===== src/rtl/thr_window_tracker.sv =====
`default_nettype none
// ============================================================================
// Module   : thr_window_tracker
// Purpose  : Windowed signed min/max tracker; publishes {max,min} atomically.
// Revision : 1.0
// ============================================================================
module thr_window_tracker #(
  parameter int WINDOW_LOG2 = 10
) (
  input  logic        clk_i,
  input  logic        rst_n_i,
  input  logic        enable_i,
  input  logic        clear_i,
  input  logic [15:0] sample_i,
  input  logic        sample_valid_i,
  output logic [31:0] thresholds_o,
  output logic        valid_o,
  output logic        window_done_o,
  output logic        busy_o
);

  typedef enum logic [0:0] {
    S_IDLE  = 1'b0,
    S_ACCUM = 1'b1
  } state_t;

  localparam logic signed [15:0] c_MIN_START = 16'sh7FFF;
  localparam logic signed [15:0] c_MAX_START = 16'sh8000;

  state_t                   r_state, w_state_nxt;
  logic [WINDOW_LOG2-1:0]   r_count, w_count_nxt;
  logic signed [15:0]       r_min, w_min_nxt;
  logic signed [15:0]       r_max, w_max_nxt;
  logic [31:0]              r_thr, w_thr_nxt;
  logic                     r_valid, w_valid_nxt;
  logic                     r_done, w_done_nxt;
  logic                     r_busy;

  logic signed [15:0]       w_sample;
  logic signed [15:0]       w_min_upd;
  logic signed [15:0]       w_max_upd;
  logic                     w_accept;
  logic                     w_final;

  assign w_sample  = $signed(sample_i);
  assign w_min_upd = (w_sample < r_min) ? w_sample : r_min;
  assign w_max_upd = (w_sample > r_max) ? w_sample : r_max;
  assign w_accept  = (r_state == S_ACCUM) && enable_i && sample_valid_i;
  assign w_final   = w_accept && (r_count == {WINDOW_LOG2{1'b1}});

  always_ff @(posedge clk_i or negedge rst_n_i) begin
    if (!rst_n_i) begin
      r_state <= S_IDLE;
      r_count <= '0;
      r_min   <= c_MIN_START;
      r_max   <= c_MAX_START;
      r_thr   <= '0;
      r_valid <= 1'b0;
      r_done  <= 1'b0;
      r_busy  <= 1'b0;
    end else begin
      r_state <= w_state_nxt;
      r_count <= w_count_nxt;
      r_min   <= w_min_nxt;
      r_max   <= w_max_nxt;
      r_thr   <= w_thr_nxt;
      r_valid <= w_valid_nxt;
      r_done  <= w_done_nxt;
      r_busy  <= (w_state_nxt == S_ACCUM);
    end
  end

  // Branch order encodes priority: clear, disable, IDLE entry, publish, accumulate.
  always_comb begin
    w_state_nxt = r_state;
    w_count_nxt = r_count;
    w_min_nxt   = r_min;
    w_max_nxt   = r_max;
    w_thr_nxt   = r_thr;
    w_valid_nxt = r_valid;
    w_done_nxt  = 1'b0;

    if (clear_i) begin
      w_thr_nxt   = '0;
      w_valid_nxt = 1'b0;
      w_count_nxt = '0;
      w_min_nxt   = c_MIN_START;
      w_max_nxt   = c_MAX_START;
      w_state_nxt = enable_i ? S_ACCUM : S_IDLE;
    end else if (!enable_i) begin
      w_state_nxt = S_IDLE;
      w_count_nxt = '0;
      w_min_nxt   = c_MIN_START;
      w_max_nxt   = c_MAX_START;
    end else if (r_state == S_IDLE) begin
      w_state_nxt = S_ACCUM;
      w_count_nxt = '0;
      w_min_nxt   = c_MIN_START;
      w_max_nxt   = c_MAX_START;
    end else if (w_final) begin
      w_thr_nxt   = {w_max_upd, w_min_upd};
      w_valid_nxt = 1'b1;
      w_done_nxt  = 1'b1;
      w_count_nxt = '0;
      w_min_nxt   = c_MIN_START;
      w_max_nxt   = c_MAX_START;
    end else if (w_accept) begin
      w_count_nxt = r_count + 1'b1;
      w_min_nxt   = w_min_upd;
      w_max_nxt   = w_max_upd;
    end
  end

  assign thresholds_o  = r_thr;
  assign valid_o       = r_valid;
  assign window_done_o = r_done;
  assign busy_o        = r_busy;

endmodule
`default_nettype wire


===== config.mk =====
export PLATFORM = asap7
export DESIGN_NAME = thr_window_tracker
export DESIGN_NICKNAME = d
export VERILOG_FILES = /design/src/rtl/thr_window_tracker.sv
export SDC_FILE = /design/constraint.sdc
export NUM_CORES = 1
export LEC_CHECK = 0
export BUFFER_PORTS_ARGS = -buffer_cell BUFx4_ASAP7_75t_R
export CAP_MARGIN = 20
export CELL_PAD_IN_SITES_DETAIL_PLACEMENT = 0
export CELL_PAD_IN_SITES_GLOBAL_PLACEMENT = 1
export CORE_ASPECT_RATIO = 1.2
export CORE_UTILIZATION = 43
export CORNER = BC
export DETAILED_ROUTE_END_ITERATION = 16
export GPL_TIMING_DRIVEN = 1
export PLACE_DENSITY = 0.78
export SKIP_LAST_GASP = 1
export SLEW_MARGIN = 5
export SYNTH_ARGS = -nofsm -noshare
export SYNTH_HDL_FRONTEND = slang
export SYNTH_SLANG_ARGS = --single-unit

===== constraint.sdc =====
# times in ps, capacitances in fF
create_clock -name clk_i -period 290 [get_ports clk_i]
set_input_delay 14.5 -clock clk_i [delete_from_list [all_inputs] [get_ports clk_i]]
set_output_delay 14.5 -clock clk_i [all_outputs]
set_load 2 [all_outputs]

==> flow_summary.json, run 1 <==
{
  "pwr-share-clk_pct": 46.2,
  "grt_usage_pct": 8.11,
  "die_h_um": 15.6,
  "wl_m4_um": 99,
  "routed-wl-m3_um": 712,
  "avgSynthCellArea_sq_um": 0.144,
  "setup_viol": 0,
  "cts_setup_buffers": 0,
  "synth_area_sq_um": 66.1,
  "clkSlewWorstSetupHoldPaths_ps": 18,
  "pre_cts_ws_ps": 17.5,
  "dieArea_sq_um": 208,
  "cts_root_buf": "BUFx4",
  "sw_frac_of_total_pct": 32.0,
  "crit_required_ps": 333,
  "rsz0062_at_grt": "no",
  "cts_buffers": 9,
  "setup_ws_ps": 12.1,
  "comb_power_share_pct": 16.4,
  "whs_ps": 3.43,
  "hp-class": "in2reg",
  "syn_inst": 460,
  "p_int_uw": 459,
  "cts_tree": "done",
  "finalHoldViolations": 0,
  "drc": 0,
  "arrival_ps": 321,
  "crit_chain": "OR4x2 > OR4x2 > OR5x1 > AND3x2 > INVx1 > OAI22x1 > AO32x1",
  "io_pins": 56,
  "synth_top_cells_by_area": "DFFASRHQNx1 (44%), INVx1 (6.1%), AOI21x1 (5.8%)",
  "place_hpwl_mm": 1.03,
  "grt_start_max_net_pins": 59,
  "setup_tns_ps": 0,
  "start_util_pct": 43.4,
  "min_period_ps": 278,
  "tightestPinTransition_ps": 131,
  "p_leak_uw": 0.0420,
  "power.density_mw_per_mm2": 8410,
  "cts_num_sinks": 77,
  "critPathMaxStageDelay_ps": 52,
  "clk_path_buf_depth": 2,
  "wl_m2_um": 499,
  "drv_slew": 0,
  "area_growth_pct": 21.5,
  "power_frac_seq_pct": 37.4,
  "clkLatencyLatePin_ps": 49,
  "grt-ovfl-total": 0,
  "antenna_cells": 0,
  "vias": 4828,
  "ant_nets": 0,
  "irDropWorstVdd_uv": 3980,
  "min_period_over_period_pct": 95.8,
  "routed_wl_mm": 1.35,
  "grt_pass1_wl_mm": 2.20,
  "cp_max_fo": 15,
  "cap_violations": 0,
  "vias_per_cell": 6.76,
  "place_congestion": 0.563,
  "critPathKind": "reg2reg",
  "cp-start-kind": "flop",
  "die_width_um": 13.3,
  "ys_seq_elements": 77,
  "slew_headroom_pct": 59.0,
  "first_iter_violations": 144,
  "fin_skew_ps": 4.22,
  "ys_seq_area_share_pct": 44.1,
  "dr.pass1.iters": 4,
  "p_sw_uw": 216,
  "endpoint_kind": "flop",
  "htree_levels": 3,
  "status": "finished clean",
  "yosys.area.top_type_share_pct": 44.1,
  "wl_per_cell_um": 1.89,
  "grt_pass1_vias": 4491,
  "cpMostUsedCell": "OR4x2",
  "fmax_mhz": 3600,
  "yosysTopAreaCell": "DFFASRHQNx1",
  "placement.io_buffers": 55,
  "rows": 50,
  "yosys_warnings": 1,
  "finalPower_uw": 676,
  "fin_nets": 630,
  "mostFrequentLayoutCell": "INVx1",
  "drive_above_1_share_pct": 30.1,
  "final_cell_mix": "INVx1 (93), DFFASRHQNx1 (77), TIEHIx1 (77), BUFx4 (64), AOI21x1 (33)",
  "cp_top_family": "simple AND/OR/NAND/NOR gates",
  "core_sq_um": 152,
  "crit_slowest_cell": "DFFASRHQNx1",
  "ys_types": 37,
  "crit_buf_inv": 1
}
-- state kept, by name, summed over array words and instances, names as in the netlist --
signal	count
thresholds_o	32
r_max	16
r_min	16
r_count	10
busy_o	1
valid_o	1
window_done_o	1
-- cell type report --
cell class                      instances  area, sq um
Clock buffer                           13         1.79
Inverter                               93         4.07
Clock inverter                          3        0.277
Tie cell                               77         3.37
Tap cell                              100         2.92
Multi-Input combinational cell        259         30.2
Timing Repair Buffer                   92         8.62
Fill cell                             786         72.0
Sequential cell                        77         29.2
-- cell families after synthesis --
family	synth area share [%]
AOI/OAI and AO/OA	27.6
buffers and inverters	10.2
and+or+nand+nor	12.4
DFF	44.1
xor gates and xnor gates	4.85
adders and majority gates	0.793
other	0.0661
-- path summary, 6_finish.rpt --
| check | from | to | slack (ps) | cells after the start |
|---|---|---|---|---|
| max | r_count[1] | r_max[0] | 12 | 7 |
| min | sample_i[2] | r_max[2] | 3 | 3 |
| max reg2reg | r_count[1] | r_max[0] | 12 | 7 |
| min reg2reg | thresholds_o[31] | thresholds_o[31] | 38 | 1 |
| max in group asynchronous | rst_n_i | thresholds_o[6] | 215 | 4 |
| min in group asynchronous | rst_n_i | thresholds_o[30] | 5 | 3 |
-- synth_stat cells, drive strengths merged --
master / number
NAND2: 22
AO32: 17
AOI221: 1
AND4: 7
AND3: 20
OAI22: 2
AOI21: 33
AND5: 2
OAI21: 6
AO221: 21
INV: 93
AO21: 11
XOR2: 15
XNOR2: 5
OA211: 21
DFFASRHQN: 77
TIEHI: 1
AO22: 6
OR5: 5
BUF: 30
AOI22: 18
OR2: 8
MAJ: 4
OR4: 4
OA22: 2
OA21: 6
AOI211: 1
AND2: 12
AO211: 1
OR3: 7
NOR2: 2
-- power by group through the flow --
stage / Clock (uW) / Sequential (uW) / Combinational (uW)
final: 312 / 252 / 111
after global routing: 327 / 252 / 117
after CTS: 316 / 253 / 111
after detailed placement: 0 / 260 / 104
after global placement: 0 / 260 / 103
after floorplan: 0 / 260 / 76.6
-- per-layer routing --
layer | track usage (%) | up-vias | part of all wire, %
M1 | - | 1829 | -
M2 | 17.9 | 2683 | 37
M3 | 17.4 | 270 | 53
M4 | 1.87 | 46 | 7.3
M5 | 2.30 | 0 | 2.8
M6 | 0 | 0 | 0
M7 | 0 | - | 0
-- stage by stage --
| stage | utilization (%) | cells | area (sq um) |
|---|---|---|---|
| 2_1_floorplan | - | 536 | 69.5 |
| 3_3_place_gp | 50.2 | 674 | 76.6 |
| 3_5_place_dp | 50.2 | 674 | 76.6 |
| 4_1_cts | 52.7 | 712 | 80.2 |
| 5_1_grt | 52.8 | 714 | 80.4 |
| 6_report | 52.8 | 714 | 80.4 |
-- worst min-delay path, delay by kind of cell --
kind | cells | cell delay (ps)
buffers and inverters | 2 | 31
AOI/OAI and AO/OA | 1 | 17
-- repair_timing --
item	in CTS	in global routing
resized for setup	0	0
hold buffers	22	2
hold endpoints to repair	91	2
No activity file was read; power rests on OpenSTA's default activity.
==> run 2: changes to the inputs <==
--- a/config.mk
+++ b/config.mk
@@ -7,14 +7,13 @@
 export LEC_CHECK = 0
 export BUFFER_PORTS_ARGS = -buffer_cell BUFx4_ASAP7_75t_R
 export CAP_MARGIN = 20
-export CELL_PAD_IN_SITES_DETAIL_PLACEMENT = 0
-export CELL_PAD_IN_SITES_GLOBAL_PLACEMENT = 1
-export CORE_ASPECT_RATIO = 1.2
-export CORE_UTILIZATION = 43
+export CELL_PAD_IN_SITES_DETAIL_PLACEMENT = 1
+export CELL_PAD_IN_SITES_GLOBAL_PLACEMENT = 2
+export CORE_UTILIZATION = 36
 export CORNER = BC
 export DETAILED_ROUTE_END_ITERATION = 16
 export GPL_TIMING_DRIVEN = 1
-export PLACE_DENSITY = 0.78
+export PLACE_DENSITY = 0.77
 export SKIP_LAST_GASP = 1
 export SLEW_MARGIN = 5
 export SYNTH_ARGS = -nofsm -noshare
==> run 2 against run 1 <==
  * First-iteration DRC count increased by 19%
  * Final area decreased by 0.85%
  * Non-clock buffer count decreased by 3
  * Total power decreased by 4.5%
  * Largest cell class unchanged
  * Final cell count decreased by 0.84%
  * Critical path type unchanged
  * Clock power decreased by 9.6%
  * Wire length increased by 9.9%
  * Global-route usage decreased by 0.56 points
  * Highest routed layer unchanged
  * Die area increased by 17%
  * Sequential share of layout area increased by 0.31 points
==> flow_summary.json, run 2 (same netlist as run 1, synthesis figures left out) <==
{
  "status": "finished clean",
  "setup_tns_ps": 0,
  "htree_levels": 3,
  "crit_required_ps": 333,
  "grt_usage_pct": 7.56,
  "cpMostUsedCell": "OR4x2",
  "mostFrequentLayoutCell": "INVx1",
  "fin_skew_ps": 3.11,
  "drc": 0,
  "clk_path_buf_depth": 2,
  "core_sq_um": 179,
  "slew_headroom_pct": 39.1,
  "cts_buffers": 9,
  "tightestPinTransition_ps": 195,
  "finalHoldViolations": 0,
  "reg2reg_from": "r_count[1]",
  "p_int_uw": 441,
  "arrival_ps": 322,
  "fin_nets": 627,
  "die_h_um": 15.6,
  "setup_ws_ps": 10.8,
  "fmax_mhz": 3580,
  "crit_start": "r_count[1]",
  "cts_num_sinks": 77,
  "cts_resized": 0,
  "grt_pass1_wl_mm": 2.35,
  "antenna_cells": 0,
  "rows": 49,
  "power_frac_seq_pct": 39.2,
  "irDropWorstVdd_uv": 2770,
  "dieArea_sq_um": 242,
  "ant_nets": 0,
  "crit_slowest_cell": "DFFASRHQNx1",
  "vias": 4901,
  "die_width_um": 15.6,
  "p_leak_uw": 0.0414,
  "cp_max_fo": 21,
  "vias_per_cell": 6.92,
  "io_pins": 56,
  "endpoint_kind": "flop",
  "wl_per_cell_um": 2.09,
  "place_hpwl_mm": 1.08,
  "cts_root_buf": "BUFx4",
  "hp-class": "in2async",
  "pwr-share-clk_pct": 43.7,
  "largest_reg_flops": 32,
  "place_congestion": 0.534,
  "min_period_ps": 279,
  "power.density_mw_per_mm2": 8090,
  "grt_start_max_net_pins": 78,
  "placement.io_buffers": 55,
  "cp-start-kind": "flop",
  "postCtsHoldBufs": 19,
  "final_cell_mix": "INVx1 (93), DFFASRHQNx1 (77), TIEHIx1 (77), BUFx4 (64), AOI21x1 (33)",
  "min_period_over_period_pct": 96.3,
  "cts_tree": "done",
  "setup_viol": 0,
  "p_sw_uw": 204,
  "grt-ovfl-total": 0,
  "dr.pass1.iters": 4,
  "critPathMaxStageDelay_ps": 53,
  "cap_violations": 0,
  "pre_cts_ws_ps": 16.9,
  "grt_pass1_vias": 4639,
  "comb_power_share_pct": 17.1,
  "sw_frac_of_total_pct": 31.6,
  "drv_slew": 0,
  "area_growth_pct": 20.5,
  "critPathKind": "reg2reg",
  "clkSlewWorstSetupHoldPaths_ps": 17,
  "start_util_pct": 37.0,
  "drive_above_1_share_pct": 29.7,
  "first_iter_violations": 171,
  "rsz0062_at_grt": "no",
  "routed_wl_mm": 1.48,
  "clkLatencyLatePin_ps": 47,
  "cts_setup_buffers": 0,
  "crit_chain": "OR4x2 > OR4x2 > OR5x1 > OR3x1 > BUFx3 > AND3x1 > AO221x1",
  "final_util_pct": 44.6
}
==> run 2: power by group through the flow <==
stage               clock [uW]  sequential (uW)  combinational [uW]
floorplan                    0              260                76.6
detailed placement           0              260                 104
global placement             0              260                 103
finish                     282              253                 110
CTS                        286              253                 110
global route               299              253                 116
==> run 2: area by class of cell <==
class	instances	area [sq um]
clock buffers	15	1.78
fillers	1118	98.9
inverters	93	4.07
multi-input cells	259	30.2
flip-flops and latches	77	29.2
well taps	98	2.86
tie cells	77	3.37
repair buffers	89	8.28
==> run 2: through the flow <==
| step | instances | instance area, sq um | power, uW | hold slack [ps] |
|---|---|---|---|---|
| 2_1_floorplan | 536 | 69.5 | 337 | -11.3 |
| 4_1_cts | 706 | 79.5 | 649 | 0.228 |
| 5_1_grt | 708 | 79.7 | 668 | 0.0412 |
| 3_5_place_dp | 672 | 76.4 | 364 | 22.2 |
| 6_report | 708 | 79.7 | 645 | 2.87 |
| 3_3_place_gp | 672 | 76.4 | 363 | 22.1 |
==> run 2: worst max-delay path: cells and delay by family, from the launching register on <==
family	cells	cell delay, ps
buf+inv	1	24
simple gates	5	162
flops	1	53
compound gates	1	22
==> run 2: layer usage <==
layer	part of all wire [%]	wire length (um)	global-route usage (%)	up-vias
M7	0	0	0	-
M6	0	0	0	0
M5	3.2	48	2.67	0
M4	5.1	76	1.45	41
M3	49	719	14.7	205
M2	43	638	18.2	2833
M1	-	-	-	1822
==> run 2: final timing paths <==
kind	endpoint	slack (ps)	depth (start not counted)
max	thresholds_o[14]	11	7
min reg2reg	thresholds_o[15]	39	1
min in group clk_i	r_count[8]	3	4
max reg2reg	thresholds_o[14]	11	7
min	r_count[6]	3	3
max in group asynchronous	r_min[14]	190	3
==> run 3: changes to the inputs <==
--- a/config.mk
+++ b/config.mk
@@ -5,15 +5,16 @@
 export SDC_FILE = /design/constraint.sdc
 export NUM_CORES = 1
 export LEC_CHECK = 0
+export ABC_AREA = 1
 export BUFFER_PORTS_ARGS = -buffer_cell BUFx4_ASAP7_75t_R
 export CAP_MARGIN = 20
 export CELL_PAD_IN_SITES_DETAIL_PLACEMENT = 1
 export CELL_PAD_IN_SITES_GLOBAL_PLACEMENT = 2
-export CORE_UTILIZATION = 36
+export CORE_UTILIZATION = 37
 export CORNER = BC
 export DETAILED_ROUTE_END_ITERATION = 16
 export GPL_TIMING_DRIVEN = 1
-export PLACE_DENSITY = 0.77
+export PLACE_DENSITY = 0.79
 export SKIP_LAST_GASP = 1
 export SLEW_MARGIN = 5
 export SYNTH_ARGS = -nofsm -noshare
==> run 3 against run 2 <==
  * Area after synthesis grew 28%
  * Final area grew 23%
  * Sequential power grew 15%
  * Worst setup slack gained 19 ps
  * Clock power shrank 3%
  * Sequential share of layout area shrank 6.8 points
  * Global-route usage grew 0.32 points
  * Via count grew 16%
  * Critical path type unchanged
  * Largest power group is now registers
==> flow_summary.json, run 3 <==
{
  "status": "finished clean",
  "dr.pass1.iters": 4,
  "start_util_pct": 37.9,
  "synth_area_sq_um": 84.8,
  "cts_setup_buffers": 0,
  "mostFrequentLayoutCell": "NAND2x1",
  "core_sq_um": 224,
  "min_period_over_period_pct": 89.9,
  "cts_buffers": 9,
  "clkSlewWorstSetupHoldPaths_ps": 20,
  "irDropWorstVdd_uv": 3350,
  "drive_above_1_share_pct": 20.7,
  "cp-start-kind": "flop",
  "hp-class": "in2reg",
  "ant_nets": 0,
  "use_m4_pct": 1.74,
  "grt-ovfl-total": 0,
  "synth_common_cells": "NAND2x1 (126), INVx1 (83), DFFASRHQNx1 (77)",
  "grt_pass1_vias": 5680,
  "ys_types": 30,
  "cts_num_sinks": 77,
  "wl_per_cell_um": 2.15,
  "largest_reg_flops": 32,
  "drc": 0,
  "synth_top_cells_by_area": "DFFASRHQNx1 (34%), NAND2x1 (13%), OAI21x1 (9.5%)",
  "ys_seq_elements": 77,
  "avgSynthCellArea_sq_um": 0.136,
  "io_pins": 56,
  "tightestPinTransition_ps": 172,
  "die_width_um": 17.1,
  "grt_pass1_wl_mm": 2.99,
  "yosysTopAreaCell": "DFFASRHQNx1",
  "whs_path_depth": 3,
  "antenna_cells": 0,
  "cts_tree": "done",
  "setup_tns_ps": 0,
  "fmax_mhz": 3840,
  "critPathKind": "reg2reg",
  "p_leak_uw": 0.0530,
  "ys_seq_area_share_pct": 34.4,
  "clkLatencyLatePin_ps": 49,
  "top_usage_layer": "M2",
  "placement.io_buffers": 55,
  "grt_start_max_net_pins": 78,
  "postCtsHoldBufs": 5,
  "grt_usage_pct": 7.88,
  "arrival_ps": 304,
  "syn_inst": 623,
  "cts_root_buf": "BUFx4",
  "area_growth_pct": 15.2,
  "clk_path_buf_depth": 2,
  "async_flop_share_pct": 100,
  "vias": 5671,
  "yosys_warnings": 1,
  "final_cell_mix": "NAND2x1 (126), INVx1 (83), DFFASRHQNx1 (77), TIEHIx1 (77), OAI21x1 (69)",
  "place_congestion": 0.561,
  "endpoint_kind": "flop",
  "first_iter_violations": 184,
  "r2r_slack_ps": 29,
  "slew_headroom_pct": 46.4,
  "cts_resized": 0,
  "ys.flop_type": "DFFASRHQNx1",
  "nFillCells": 1433,
  "final_util_pct": 43.7,
  "yosys.area.top_type_share_pct": 34.4,
  "m3_usage_pct": 16.5,
  "m2_usage_pct": 18.4,
  "crit_required_ps": 333,
  "drv_slew": 0,
  "place_hpwl_mm": 1.45,
  "min_period_ps": 261,
  "fin_nets": 773,
  "routed_wl_mm": 1.87,
  "rows": 55,
  "cp_max_fo": 15,
  "finalHoldViolations": 0,
  "ff2ff_path_depth": 9,
  "cap_violations": 0,
  "die_h_um": 17.1,
  "htree_levels": 3,
  "rsz0062_at_grt": "no",
  "setup_viol": 0,
  "power.density_mw_per_mm2": 8130,
  "fin_skew_ps": 3.43,
  "yosysMostFrequentCell": "NAND2x1",
  "dieArea_sq_um": 294,
  "vias_per_cell": 6.54
}
-- run 3: worst paths after layout --
path / end / from
worst max register to register: r_max[4] / r_max[14]
worst min-delay path: r_count[8] / sample_valid_i
worst min register to register: thresholds_o[31] / thresholds_o[31]
worst max-delay path: r_max[4] / r_max[14]
max in group asynchronous: r_min[6] / rst_n_i
min in group asynchronous: thresholds_o[28] / rst_n_i
-- run 3: power breakdown --
| group | total, uW | internal (uW) | leakage, uW | switching (uW) |
|---|---|---|---|---|
| clock | 273 | 111 | 0.00132 | 162 |
| sequential | 291 | 279 | 0.00836 | 12.3 |
| combinational | 231 | 87.9 | 0.0433 | 143 |
-- run 3: cell families after synthesis --
group,count (synthesis),share of synthesized area (%)
adder cells (fa/ha/maj),3,0.464
AO/OA/AOI/OAI,124,17.1
AND/OR/NAND/NOR,259,32.3
flip-flops,77,34.4
XOR/XNOR,40,7.60
buffers and inverters,119,8.08
other,1,0.0516
-- run 3: per-stage QoR --
stage	setup WS [ps]	hold slack, ps	cells	area, sq um	power (uW)
2_1_floorplan	42.5	-11.3	699	88.2	477
3_3_place_gp	38.1	22.1	846	95.7	527
3_5_place_dp	36.8	22.4	846	95.7	530
4_1_cts	32.2	0.805	867	97.7	801
5_1_grt	20.5	0.948	867	97.7	824
6_report	29.4	1.72	867	97.7	795
-- run 3: metal layers --
layer | part of all wire [%] | routed length, um
M5 | 1.7 | 32
M3 | 52 | 962
M7 | 0 | 0
M4 | 5.1 | 96
M6 | 0 | 0
M2 | 41 | 773
-- run 3: final cells by class --
| cell class | count | area [sq um] | share of cell area (%) |
|---|---|---|---|
| Tie cell | 77 | 3.37 | 3.45 |
| Multi-Input combinational cell | 426 | 48.9 | 50.0 |
| Tap cell | 110 | 3.21 | 3.28 |
| Clock buffer | 10 | 1.15 | 1.18 |
| Sequential cell | 77 | 29.2 | 29.9 |
| Timing Repair Buffer | 77 | 7.70 | 7.88 |
| Inverter | 84 | 3.69 | 3.77 |
| Clock inverter | 6 | 0.539 | 0.552 |
-- run 3: worst max-delay path, stage by stage, from the launching register on --
cell and delay, ps:
DFFASRHQNx1 61, XOR2x2 29, NAND2x1 17, NOR2x1 18
NAND2x1 15, AOI21x1 9, OAI21x1 57, AOI21x1 16
NAND2x1 17, OAI21x1 8
